`config.mk`:
```
export PLATFORM = ihp-sg13g2
export DESIGN_NAME = controlador_entrada_io
export DESIGN_NICKNAME = d
export VERILOG_FILES = /design/src/rtl/pkg_entrada_io.sv /design/src/rtl/sincronizador_2ff.sv /design/src/rtl/controlador_entrada_io.sv
export SDC_FILE = /design/constraint.sdc
export NUM_CORES = 1
export LEC_CHECK = 0
export ABC_AREA = 1
export BUFFER_PORTS_ARGS = -buffer_cell sg13g2_buf_2
export CAP_MARGIN = 10
export CORE_MARGIN = 30
export CORE_UTILIZATION = 55
export CTS_BUF_LIST = sg13g2_buf_4 sg13g2_buf_8
export DETAILED_ROUTE_END_ITERATION = 8
export HOLD_SLACK_MARGIN = 0.06
export PLACE_DENSITY = 0.89
export SLEW_MARGIN = 20
export SYNTH_ARGS = -nofsm -noshare
export SYNTH_HDL_FRONTEND = slang
export SYNTH_SLANG_ARGS = --single-unit
```
`constraint.sdc`:
```
create_clock -name clock -period 1.4 [get_ports clock]
set_input_delay 0.14 -clock clock [delete_from_list [all_inputs] [get_ports clock]]
set_output_delay 0.14 -clock clock [all_outputs]
set_load 0.01 [all_outputs]
```
`src/rtl/pkg_entrada_io.sv`:
```
// Shared types and default sizing for the IN-path input controller.
package pkg_entrada_io;

   typedef enum logic [1:0] {
      OCIOSO       = 2'd0,
      FILTRO_PRESS = 2'd1,
      PRESSIONADO  = 2'd2,
      FILTRO_SOLTA = 2'd3
   } estado_t;

   localparam int DEBOUNCE_CICLOS_PADRAO = 500000;
   localparam int CONT_W_PADRAO          = 20;
   localparam int DATA_W_PADRAO          = 4;

endpackage

```
`src/rtl/sincronizador_2ff.sv`:
```
// Two-flop synchroniser, one independent chain per bit.
module sincronizador_2ff #(
   parameter int W = 1,
   parameter logic [W-1:0] VALOR_RESET = '0
)(
   input  logic         clock,
   input  logic         reset,
   input  logic [W-1:0] d,
   output logic [W-1:0] q
);

   genvar gi;
   generate
      for (gi = 0; gi < W; gi++) begin : g_bit
         logic meta_reg;
         logic sinc_reg;

         always_ff @(posedge clock) begin
            if (reset) begin
               meta_reg <= VALOR_RESET[gi];
               sinc_reg <= VALOR_RESET[gi];
            end else begin
               meta_reg <= d[gi];
               sinc_reg <= meta_reg;
            end
         end

         assign q[gi] = sinc_reg;
      end
   endgenerate

endmodule

```
`src/rtl/controlador_entrada_io.sv`:
```
// Button debouncer plus switch capture for the CPU IN instruction:
// a confirmed press latches the switches while an IN is pending.
module controlador_entrada_io
   import pkg_entrada_io::*;
#(
   parameter int DEBOUNCE_CICLOS   = DEBOUNCE_CICLOS_PADRAO,
   parameter int CONT_W            = CONT_W_PADRAO,
   parameter int DATA_W            = DATA_W_PADRAO,
   parameter bit BOTAO_ATIVO_BAIXO = 1'b1
)(
   input  logic              clock,
   input  logic              reset,
   input  logic              botao_bruto,
   input  logic [DATA_W-1:0] chaves_bruto,
   input  logic              pedido_in,
   input  logic              dado_lido,
   output logic              botao_limpo,
   output logic              pulso_botao,
   output logic              dado_valido,
   output logic [DATA_W-1:0] dado_capturado,
   output logic [31:0]       entrada_32,
   output logic              aguardando,
   output logic              sobrescrita
);

   localparam logic [CONT_W-1:0] CONT_MAX = CONT_W'(DEBOUNCE_CICLOS - 1);

   logic              botao_sinc_bruto;
   logic              botao_sinc;
   logic [DATA_W-1:0] chaves_sinc;

   // Button chain resets to the raw "released" level so reset never looks like a press.
   sincronizador_2ff #(
      .W           (1),
      .VALOR_RESET (BOTAO_ATIVO_BAIXO)
   ) u_sinc_botao (
      .clock (clock),
      .reset (reset),
      .d     (botao_bruto),
      .q     (botao_sinc_bruto)
   );

   sincronizador_2ff #(
      .W           (DATA_W),
      .VALOR_RESET ('0)
   ) u_sinc_chaves (
      .clock (clock),
      .reset (reset),
      .d     (chaves_bruto),
      .q     (chaves_sinc)
   );

   assign botao_sinc = botao_sinc_bruto ^ BOTAO_ATIVO_BAIXO;

   estado_t           estado_reg, estado_next;
   logic [CONT_W-1:0] cont_reg, cont_next;
   logic              confirma;

   always_ff @(posedge clock) begin
      if (reset) begin
         estado_reg <= OCIOSO;
         cont_reg   <= '0;
      end else begin
         estado_reg <= estado_next;
         cont_reg   <= cont_next;
      end
   end

   always_comb begin
      estado_next = estado_reg;
      cont_next   = cont_reg;
      confirma    = 1'b0;
      case (estado_reg)
         OCIOSO: begin
            if (botao_sinc) begin
               estado_next = FILTRO_PRESS;
               cont_next   = '0;
            end
         end
         FILTRO_PRESS: begin
            if (!botao_sinc) begin
               estado_next = OCIOSO;
               cont_next   = '0;
            end else if (cont_reg == CONT_MAX) begin
               estado_next = PRESSIONADO;
               cont_next   = '0;
               confirma    = 1'b1;
            end else begin
               cont_next = cont_reg + CONT_W'(1);
            end
         end
         PRESSIONADO: begin
            if (!botao_sinc) begin
               estado_next = FILTRO_SOLTA;
               cont_next   = '0;
            end
         end
         FILTRO_SOLTA: begin
            // Returning to pressed is a bounce of the release, not a new press.
            if (botao_sinc) begin
               estado_next = PRESSIONADO;
               cont_next   = '0;
            end else if (cont_reg == CONT_MAX) begin
               estado_next = OCIOSO;
               cont_next   = '0;
            end else begin
               cont_next = cont_reg + CONT_W'(1);
            end
         end
         default: begin
            estado_next = OCIOSO;
            cont_next   = '0;
         end
      endcase
   end

   logic              pulso_reg;
   logic              dado_valido_reg;
   logic [DATA_W-1:0] dado_reg;
   logic              sobrescrita_reg;

   always_ff @(posedge clock) begin
      if (reset) begin
         pulso_reg       <= 1'b0;
         dado_valido_reg <= 1'b0;
         dado_reg        <= '0;
         sobrescrita_reg <= 1'b0;
      end else begin
         pulso_reg <= confirma;
         // An ack on the confirm cycle frees the slot, so the press is a fresh capture.
         if (confirma && pedido_in && (!dado_valido_reg || dado_lido)) begin
            dado_reg        <= chaves_sinc;
            dado_valido_reg <= 1'b1;
            sobrescrita_reg <= 1'b0;
         end else if (confirma && pedido_in) begin
            sobrescrita_reg <= 1'b1;
         end else if (dado_lido && dado_valido_reg) begin
            dado_valido_reg <= 1'b0;
            sobrescrita_reg <= 1'b0;
         end
      end
   end

   assign botao_limpo    = (estado_reg == PRESSIONADO) || (estado_reg == FILTRO_SOLTA);
   assign pulso_botao    = pulso_reg;
   assign dado_valido    = dado_valido_reg;
   assign dado_capturado = dado_reg;
   assign sobrescrita    = sobrescrita_reg;
   assign aguardando     = pedido_in & ~dado_valido_reg;
   assign entrada_32     = {{(32 - DATA_W){1'b0}}, dado_reg};

endmodule

```
# Word-level counts from Yosys, hierarchy flattened
# Cells that the tools add are included.
dict set report totals {
  reg_bits 39
  word_cells 61
}
dict set report op_classes {
  reduce_logical 13
  bitwise 2
  addsub 1
  n_mux 20
  eq_ne 9
}
# op count
set ops {}
lappend ops {{20-bit two-way mux} 5}
lappend ops {{20-bit one-hot mux with 4 select lines} 1}
lappend ops {{20-bit by 1-bit adder with 20-bit output (second input constant)} 1}
lappend ops {{20-bit by 19-bit equality test with 1-bit output (second input constant)} 1}
lappend ops {{2-bit two-way mux} 6}
lappend ops {{2-bit one-hot mux with 4 select lines} 1}
lappend ops {{1-bit two-way mux} 7}
lappend ops {{2-bit equality test (second input constant)} 2}
lappend ops {{2-bit by 1-bit inequality test with 1-bit output (second input constant)} 2}
lappend ops {{2-bit AND reduction} 2}
lappend ops {{4-bit AND reduction} 1}
lappend ops {{2-bit nonzero test} 2}
lappend ops {{1-bit logical AND} 3}
lappend ops {{3-bit by 2-bit inequality test with 1-bit output (second input constant)} 1}
lappend ops {{3-bit inequality test (second input constant)} 1}
lappend ops {{2-bit by 1-bit equality test with 1-bit output (second input constant)} 1}
lappend ops {{2-bit logical NOT} 1}
lappend ops {{1-bit logical OR} 2}
lappend ops {{2-bit inequality test (second input constant)} 1}
lappend ops {{2-bit OR reduction} 1}
lappend ops {{1-bit AND} 1}
lappend ops {{1-bit logical NOT} 1}
lappend ops {{1-bit inverter} 1}

# Logic depth before layout (Yosys ltp)
# Gate-level depths: netlist (run 1).
dict set report logic_depth {
  depth_word 8
  ltp_mapped 10
  ltp_nobuf 10
}

# Modules after synthesis
# A second synthesis (run 1) with hierarchy kept.
dict set report hier_totals {
  hier_cells 262
  area_unflattened_um2 3677.6
}
# module instances cells_each area_each_um2 seq_area_each_um2
set modules_own_cells {}
lappend modules_own_cells {controlador_entrada_io 1 225 2995.4 1420.7}
lappend modules_own_cells {{sincronizador_2ff at u_sinc_chaves} 1 29 529.8 391.9}
lappend modules_own_cells {{sincronizador_2ff at u_sinc_botao} 1 8 152.4 98.0}

# Worst setup path before layout (run 1)
# No wires, ideal clock.
dict set report synth_timing {
  path_type {reg-to-reg}
  start {register estado_reg[1]}
  end {register cont_reg[9]}
  slack_ns 0.168
  arrival_time_ns 1.103
  period_less_slack_ns 1.232
  required_time_ns 1.270
  path_stages_with_launch 8
  cell_sequence {dfrbpq_1 > xor2_1 > inv_4 > nor2_2 > inv_2 > a21oi_2 > inv_1 > nor3_1}
}
dict set report synth_via {
  elab_chain_cells 3
  elab_cells_between_ends 8
  cone_classes {eq/ne: 5; mux: 1; reduce/logical: 2}
}
# item line
set synth_rtl {}
lappend synth_rtl {{start, declared} controlador_entrada_io.sv:55} ;# estado_t estado_reg, estado_next;
lappend synth_rtl {{start signal, assigned} controlador_entrada_io.sv:64} ;# estado_reg <= estado_next;
lappend synth_rtl {{2-bit equality test / 2-bit logical NOT (equally long branches)} controlador_entrada_io.sv:73} ;# case (estado_reg)
lappend synth_rtl {{2-bit by 1-bit inequality test with 1-bit output (no source line) / 2-bit inequality test (equally long branches)} n/a}
lappend synth_rtl {{2-bit AND reduction (no source line)} n/a}
lappend synth_rtl {{end signal, assigned} controlador_entrada_io.sv:65} ;# cont_reg <= cont_next;
lappend synth_rtl {{end, declared} controlador_entrada_io.sv:56} ;# logic [CONT_W-1:0] cont_reg, cont_next;
# Several ways; a longest one is shown, not always the timed one.
# A chain may end at the register's enable or synchronous reset.

# Worst setup path in the final report (run 1)
dict set report layout_timing {
  start {register cont_reg[0]}
  end {register cont_reg[16]}
}
dict set report layout_via {
  elab_chain_cells 4
  elab_cells_between_ends 6
  cone_classes {add/sub: 1; eq/ne: 1; mux: 4}
}
# item line
set layout_rtl {}
lappend layout_rtl {{20-bit by 1-bit adder with 20-bit output / 20-bit by 19-bit equality test with 1-bit output (equally long branches)} n/a}
lappend layout_rtl {{20-bit two-way mux *} {controlador_entrada_io.sv:84, controlador_entrada_io.sv:103}}
lappend layout_rtl {{20-bit two-way mux, on equally long branches} {controlador_entrada_io.sv:100, controlador_entrada_io.sv:81}}
lappend layout_rtl {{20-bit one-hot mux with 4 select lines *} controlador_entrada_io.sv:73}
# Mark *: on every way between the ends. The rest lies on a longest branch, timed or not.

==> results.sh, run 1 <==
export IMPL_status="finished with violations"
export IMPL_failed_checks="setup timing"
export IMPL_clk_pin_slew_ns=0.04
export IMPL_drv_fanout=0
export IMPL_max_clock_path_buffers=2
export IMPL_grt_pass1_vias=1562
export IMPL_slew_headroom_pct=90.5
export IMPL_p_leak_nw=138
export IMPL_yosys_cell_types_count=26
export IMPL_r2r_start="cont_reg[0]$_SDFFE_PP0P_"
export IMPL_tns_ns=-0.0352
export IMPL_hold_violations=0
export IMPL_drive_above_1_share_pct=15.5
export IMPL_die_h_um=140
export IMPL_drv_cap=0
export IMPL_synth_seq_area_share_pct=54.1
export IMPL_globalRoute_totalOverflow=0
export IMPL_num_tap_cells=0
export IMPL_dr_pass1_iters=4
export IMPL_rrSetupSlack_ns=-0.02
export IMPL_cp_top_family="simple AND/OR/NAND/NOR gates"
export IMPL_ant_nets=0
export IMPL_cts_tree="built"
export IMPL_syn_area_per_cell_um2=15.0
export IMPL_fp_row_count=21
export IMPL_largest_reg_flops=20
export IMPL_numPortBuffers=21
export IMPL_track_usage_pct=4.52
export IMPL_hp_class="primary input to flop"
export IMPL_tightestPinTransition_ns=0.239
export IMPL_period_needed_ns=1.42
export IMPL_whs_ns=0.120
export IMPL_fin_crit_sh_pct=101
export IMPL_power_density_nw_per_um2=475
export IMPL_num_nets_final=339
export IMPL_fp_dieW_um=140
export IMPL_holdPathStages=2
export IMPL_antennaDiodeCount=0
export IMPL_worstPathRequired_ns=1.49
export IMPL_io_pins=50
export IMPL_dieArea_um2=19600
export IMPL_synth_warnings=1
export IMPL_insertion_delay_ns=0.22
export IMPL_drv_slew=0
export IMPL_grt_pass1_wl_um=9590
export IMPL_fin_skew_ns=0.00511
export IMPL_worst_path_largest_cell_delay_ns=0.24
export IMPL_r2r_end="cont_reg[16]$_SDFFE_PP0P_"
export IMPL_drt_iter0_drc=94
export IMPL_whs_endpoint="cont_reg[18]$_SDFFE_PP0P_"
export IMPL_drc=0
export IMPL_syn_to_final_growth_pct=24.2
export IMPL_path_max_fanout=4
export IMPL_vdd_ir_drop_worst_v=0.00320
export IMPL_max_freq_ghz=0.706
export IMPL_vias_per_cell=5.01
export IMPL_instances_no_fill=329
export IMPL_cts_root_buf="buf_4"
export IMPL_cp_data_arrival_time_ns=1.51
export IMPL_setup_worst_path_class="flop to flop"
export IMPL_dr_total_vias=1647
export IMPL_cts_buffers=9
export IMPL_syn_instance_count=236
export IMPL_gp_congestion=0.536
export IMPL_drt_total_wl_um=6760
export IMPL_cp_buffers_inverters=0
export IMPL_finalSetupViolCount=3
export IMPL_pre_cts_ws_ns=-0.00769
export IMPL_worstSetupEndpointType="flop"
export IMPL_place_inst=302
export IMPL_wl_per_cell_um=20.6
export IMPL_finalWorstSetupSlack_ns=-0.0167
export IMPL_synth_seq_cells=39
export IMPL_syn_cell_area_um2=3530
export IMPL_n_fill_cell=321
export IMPL_cts_htree_levels=3
export IMPL_core_area_um2=6330
export IMPL_antenna_found_initial=0
export IMPL_rsz0062_at_grt="true"
export IMPL_min_delay_start="reset"
export IMPL_totalPowerFinal_mw=2.08
export IMPL_initial_core_util_pct=55.9
export IMPL_cp_slowest_cell="nand4_1"
export IMPL_crit_chain="nand3_1 > nor3_2 > nand4_1 > nor2_2 > nand2_2 > nor3_2 > nand3_1 > a21oi_1"
export IMPL_reg2reg_depth=8
export IMPL_grt_max_degree=9
export IMPL_dp_hpwl_um=5120
export IMPL_cts_sinks=39
export IMPL_cp_start_kind="flop"
-- final cells by class --
class	instances	area (um^2)	share of cell area [%]
multi-input cells	130	1210	27.6
clock buffers	9	131	2.98
clock inverters	1	5.44	0.124
inverters	31	176	4.01
repair buffers	52	466	10.6
tie cells	67	486	11.1
flip-flops and latches	39	1910	43.6
-- per-layer routing --
metal,up-vias,wire length (um),track usage [%]
Metal4,0,243,0.0931
Metal3,40,3010,7.60
Metal2,718,3510,10.8
Metal1,889,-,-
Metal5,-,0,0
-- how the worst max path moves through the flow --
stage	from	cells after the start	to	slack (ns)
after detailed placement	cont_reg[0]$_SDFFE_PP0P_	10	dado_capturado[2]$_SDFFE_PP0P_	-0.008
after global routing	cont_reg[2]$_SDFFE_PP0P_	8	cont_reg[16]$_SDFFE_PP0P_	-0.11
after global placement	cont_reg[0]$_SDFFE_PP0P_	10	dado_capturado[0]$_SDFFE_PP0P_	0.09
after CTS	cont_reg[0]$_SDFFE_PP0P_	11	dado_capturado[0]$_SDFFE_PP0P_	0.04
after floorplan	estado_reg[1]$_SDFFE_PP0P_	7	cont_reg[9]$_SDFFE_PP0P_	0.17
final	cont_reg[0]$_SDFFE_PP0P_	8	cont_reg[16]$_SDFFE_PP0P_	-0.02
-- logic make-up after synthesis --
| family | count (synthesis) | share of synthesized area [%] |
|---|---|---|
| compound gates | 27 | 7.55 |
| xor+xnor | 3 | 1.23 |
| buf+inv | 65 | 12.0 |
| flops | 39 | 54.1 |
| other cells | 2 | 0.411 |
| simple gates | 100 | 24.8 |
-- cell usage in the layout (no fill, tap or decap), types with 2 or more instances in the layout --
cell type and instances:
tiehi 39, buf_1 23, dlygate4sd3_1 5, a21oi_1 19, nand3_1 10, buf_4 9, nand2_1 18, tielo 28
dfrbpq_1 37, buf_2 24, nor3_2 4, nor2_1 23, nand2b_1 4, o21ai_1 4, xnor2_1 2, dfrbpq_2 2
nor2b_1 9, nand2_2 3, nor2_2 5, nor3_1 17, a221oi_1 3, nand4_1 4, inv_1 30
-- metrics by stage --
stage | util, % | area (um^2)
3_5_place_dp | 64.1 | 4050
4_1_cts | 67.4 | 4260
6_report | 69.4 | 4390
5_1_grt | 69.4 | 4390
2_1_floorplan | - | 4000
3_3_place_gp | 64.1 | 4050
-- synthesized netlist by cell type, drive strengths merged --
master,number,area (um^2)
a221oi,3,43.5
nand2b,4,36.3
inv,31,176
o21ai,4,36.3
dfrbpq,39,1910
nor2b,9,81.6
xnor2,2,29.0
nand2,21,156
and2,1,9.07
a21oi,20,187
tielo,1,7.26
nor2,28,210
nand4,4,43.5
or3,1,12.7
nand3,10,90.7
nor3,21,212
xor2,1,14.5
tiehi,1,7.26
buf,34,247
nor4,1,21.8
-- timing repair --
action	CTS	global route
resized for setup	0	9
endpoints found under the setup margin	4	13
hold buffers	3	2
setup buffers	3	9
pin swaps	1	9
endpoints found under the hold margin	3	2
-- worst reg2reg max path: cells and delay by family (launching register included) --
kind / cells / stage delay [ns]
flip-flops: 1 / 0.20
AO/OA/AOI/OAI: 1 / 0.09
AND/OR/NAND/NOR: 7 / 1.00
-- power by group --
| part | switching (mW) | total, mW | internal, mW |
|---|---|---|---|
| sequential | 0.00314 | 1.52 | 1.51 |
| combinational | 0.0646 | 0.0939 | 0.0293 |
| clock | 0.236 | 0.473 | 0.237 |
No activity file was read; power rests on OpenSTA's default activity.
==> inputs of run 2 (changes only) <==
- ABC_AREA: 1 -> not set
- CORE_MARGIN: 30 -> not set
- CORE_UTILIZATION: 55 -> 56
- PLACE_DENSITY: 0.89 -> 0.9
==> run 2 against run 1 <==
  * Design area decreased by 2.0%
  * Non-clock buffer count decreased by 15
  * Largest power group unchanged
  * Die area decreased by 32%
  * The run now ends clean
  * Critical endpoint is now dado_capturado[1]$_SDFFE_PP0P_
  * Critical path depth decreased by 2
  * Combinational power decreased by 10%
==> results.sh, run 2 <==
export IMPL_synth_seq_cells=39
export IMPL_slew_headroom_pct=86.9
export IMPL_num_tap_cells=0
export IMPL_track_usage_pct=6.06
export IMPL_power_density_nw_per_um2=481
export IMPL_finalSetupViolCount=0
export IMPL_drv_fanout=0
export IMPL_crit_cells=6
export IMPL_numPortBuffers=21
export IMPL_cts_sinks=39
export IMPL_drt_iter0_drc=145
export IMPL_yosys_cell_types_count=29
export IMPL_grtUsagemetal4_pct=0
export IMPL_largest_reg_flops=20
export IMPL_insertion_delay_ns=0.22
export IMPL_fp_row_count=20
export IMPL_use_metal2_pct=15.8
export IMPL_n_fill_cell=270
export IMPL_grt_pass1_vias=1511
export IMPL_syn_area_per_cell_um2=16.5
export IMPL_grt_max_degree=9
export IMPL_fin_crit_sh_pct=90.7
export IMPL_critPathCapture="dado_capturado[1]$_SDFFE_PP0P_"
export IMPL_cts_resized=0
export IMPL_synthDominantCellAreaShare_pct=52.5
export IMPL_yosysMostFrequentCell="dfrbpq_1"
export IMPL_syn_cell_area_um2=3640
export IMPL_r2r_start="estado_reg[1]$_SDFFE_PP0P_"
export IMPL_max_freq_ghz=0.787
export IMPL_fin_skew_ns=0.00297
export IMPL_io_pins=50
export IMPL_cp_start_kind="flop"
export IMPL_reg2reg_depth=6
export IMPL_cts_buffers=9
export IMPL_synth_largest_area_cell="dfrbpq_1"
export IMPL_path_max_fanout=8
export IMPL_initial_core_util_pct=60.1
export IMPL_crit_chain="buf_1 > nor2_1 > nand3_1 > nor4_2 > nand2_1 > a21oi_1"
export IMPL_vias_per_cell=4.97
export IMPL_cp_data_arrival_time_ns=1.37
export IMPL_grt_pass1_wl_um=9060
export IMPL_num_nets_final=304
export IMPL_vdd_ir_drop_worst_v=0.00430
export IMPL_synth_common_cells="39 x dfrbpq_1, 37 x buf_1, 18 x nor2_1, 14 x xor2_1, 12 x nand2_1"
export IMPL_seqCellArea_um2=1910
export IMPL_instances_no_fill=294
export IMPL_status="completed"
export IMPL_core_area_um2=6060
export IMPL_hold_violations=0
export IMPL_drc=0
export IMPL_cts_root_buf="buf_4"
export IMPL_tightestPinTransition_ns=0.328
export IMPL_use_metal3_pct=9.29
export IMPL_place_inst=279
export IMPL_cts_htree_levels=3
export IMPL_antenna_found_initial=0
export IMPL_fp_dieW_um=116
export IMPL_dp_hpwl_um=4500
export IMPL_cp_startpoint="estado_reg[1]$_SDFFE_PP0P_"
export IMPL_worst_path_largest_cell_delay_ns=0.33
export IMPL_busiest_layer="Metal2"
export IMPL_setup_worst_path_class="flop to flop"
export IMPL_worstSetupEndpointType="flop"
export IMPL_drv_slew=0
export IMPL_synth_ff_type="dfrbpq_1"
export IMPL_period_needed_ns=1.27
export IMPL_cp_buffers_inverters=1
export IMPL_worstPathRequired_ns=1.50
export IMPL_rrSetupSlack_ns=0.13
export IMPL_netlist_top_cells_area="dfrbpq_1 52%, buf_1 7.4%, xor2_1 5.6%"
export IMPL_hp_class="primary input to flop"
export IMPL_final_cell_mix="39 x dfrbpq_1, 39 x tiehi, 28 x tielo"
export IMPL_syn_to_final_growth_pct=18.1
export IMPL_cp_top_family="simple AND/OR/NAND/NOR gates"
export IMPL_wl_per_cell_um=19.4
export IMPL_die_h_um=116
export IMPL_clk_pin_slew_ns=0.04
export IMPL_dr_pass1_iters=4
export IMPL_drv_cap=0
export IMPL_tns_ns=0
export IMPL_syn_instance_count=221
export IMPL_drive_above_1_share_pct=13.9
export IMPL_dr_total_vias=1460
export IMPL_synth_warnings=1
export IMPL_gp_congestion=0.507
export IMPL_synth_seq_area_share_pct=52.5
export IMPL_max_clock_path_buffers=2
export IMPL_globalRoute_totalOverflow=0
export IMPL_ant_nets=0
export IMPL_cts_tree="built"
export IMPL_drt_total_wl_um=5710
export IMPL_multi_input_area_um2=1380
export IMPL_rsz0062_at_grt="false"
export IMPL_dieArea_um2=13400
export IMPL_antennaDiodeCount=0
export IMPL_p_leak_nw=131
export IMPL_r2r_end="dado_capturado[1]$_SDFFE_PP0P_"
export IMPL_cp_slowest_cell="nor4_2"
## run 2: cell count changes in the layout (fill, tap and decap cells not counted), sizes merged, moves of 9 or more
cell | previous run | this run
nor3 | 21 | 7
nand2 | 21 | 12
xor2 | 1 | 14
inv | 32 | 7
buf | 56 | 42
a21oi | 20 | 8
## run 2: metrics by stage
| stage | utilization (%) | power, mW | cell area, um^2 | setup WS (ns) | hold WS, ns |
|---|---|---|---|---|---|
| CTS | 70.2 | 2.07 | 4250 | 0.0659 | 0.0624 |
| global placement | 67.4 | 1.60 | 4080 | 0.144 | 0.248 |
| floorplan | - | 1.60 | 4110 | 0.0988 | 0.230 |
| global route | 71.0 | 2.14 | 4300 | 0.00841 | 0.0750 |
| finish | 71.0 | 2.07 | 4300 | 0.130 | 0.0887 |
| detailed placement | 67.4 | 1.61 | 4080 | 0.0743 | 0.248 |
## run 2: cell families (layout without fill, tap and decap cells)
logic type / Yosys count / after routing / synth area share, %
compound gates: 17 / 17 / 4.78
xor+xnor: 19 / 19 / 7.58
buf+inv: 45 / 53 / 9.07
flops: 39 / 39 / 52.5
other cells: 2 / 67 / 0.399
simple gates: 99 / 99 / 25.7
## run 2: area by class of cell
cell class / count / share of cell area, %
Tie cell: 67 / 11.3
Clock inverter: 1 / 0.127
Inverter: 6 / 0.759
Timing Repair Buffer: 37 / 8.14
Multi-Input combinational cell: 135 / 32.2
Sequential cell: 39 / 44.4
Clock buffer: 9 / 3.04
## run 2: worst min path at each step
stage          depth (start not counted)                                        from                                    endpoint  slack (ns)
4_1_cts                                2                             chaves_bruto[3]  u_sinc_chaves.g_bit[3].meta_reg$_SDFF_PP0_        0.06
2_1_floorplan                          1                             chaves_bruto[0]  u_sinc_chaves.g_bit[0].meta_reg$_SDFF_PP0_        0.23
6_report                               2                                 botao_bruto   u_sinc_botao.g_bit[0].meta_reg$_SDFF_PP1_        0.09
3_5_place_dp                           1  u_sinc_chaves.g_bit[3].meta_reg$_SDFF_PP0_  u_sinc_chaves.g_bit[3].sinc_reg$_SDFF_PP0_        0.25
5_1_grt                                2                                 botao_bruto   u_sinc_botao.g_bit[0].meta_reg$_SDFF_PP1_        0.07
3_3_place_gp                           1  u_sinc_chaves.g_bit[1].meta_reg$_SDFF_PP0_  u_sinc_chaves.g_bit[1].sinc_reg$_SDFF_PP0_        0.25
## run 2: what timing repair did
item | 4_1_cts | 5_1_grt
setup buffers | 0 | 1
hold buffers | 2 | 2
endpoints found under the setup margin | 0 | 6
endpoints found under the hold margin | 2 | 2
## run 2: power by group
| group | switching, mW | total [mW] | internal, mW |
|---|---|---|---|
| clock network | 0.231 | 0.469 | 0.237 |
| logic | 0.0575 | 0.0845 | 0.0270 |
| registers | 0.00358 | 1.52 | 1.51 |
| total | 0.293 | 2.07 | 1.78 |
## run 2: per-layer routing
metal | vias to the layer above | wire length (um)
Metal1 | 811 | -
Metal2 | 624 | 3210
Metal3 | 25 | 2400
Metal4 | 0 | 104
Metal5 | - | 0
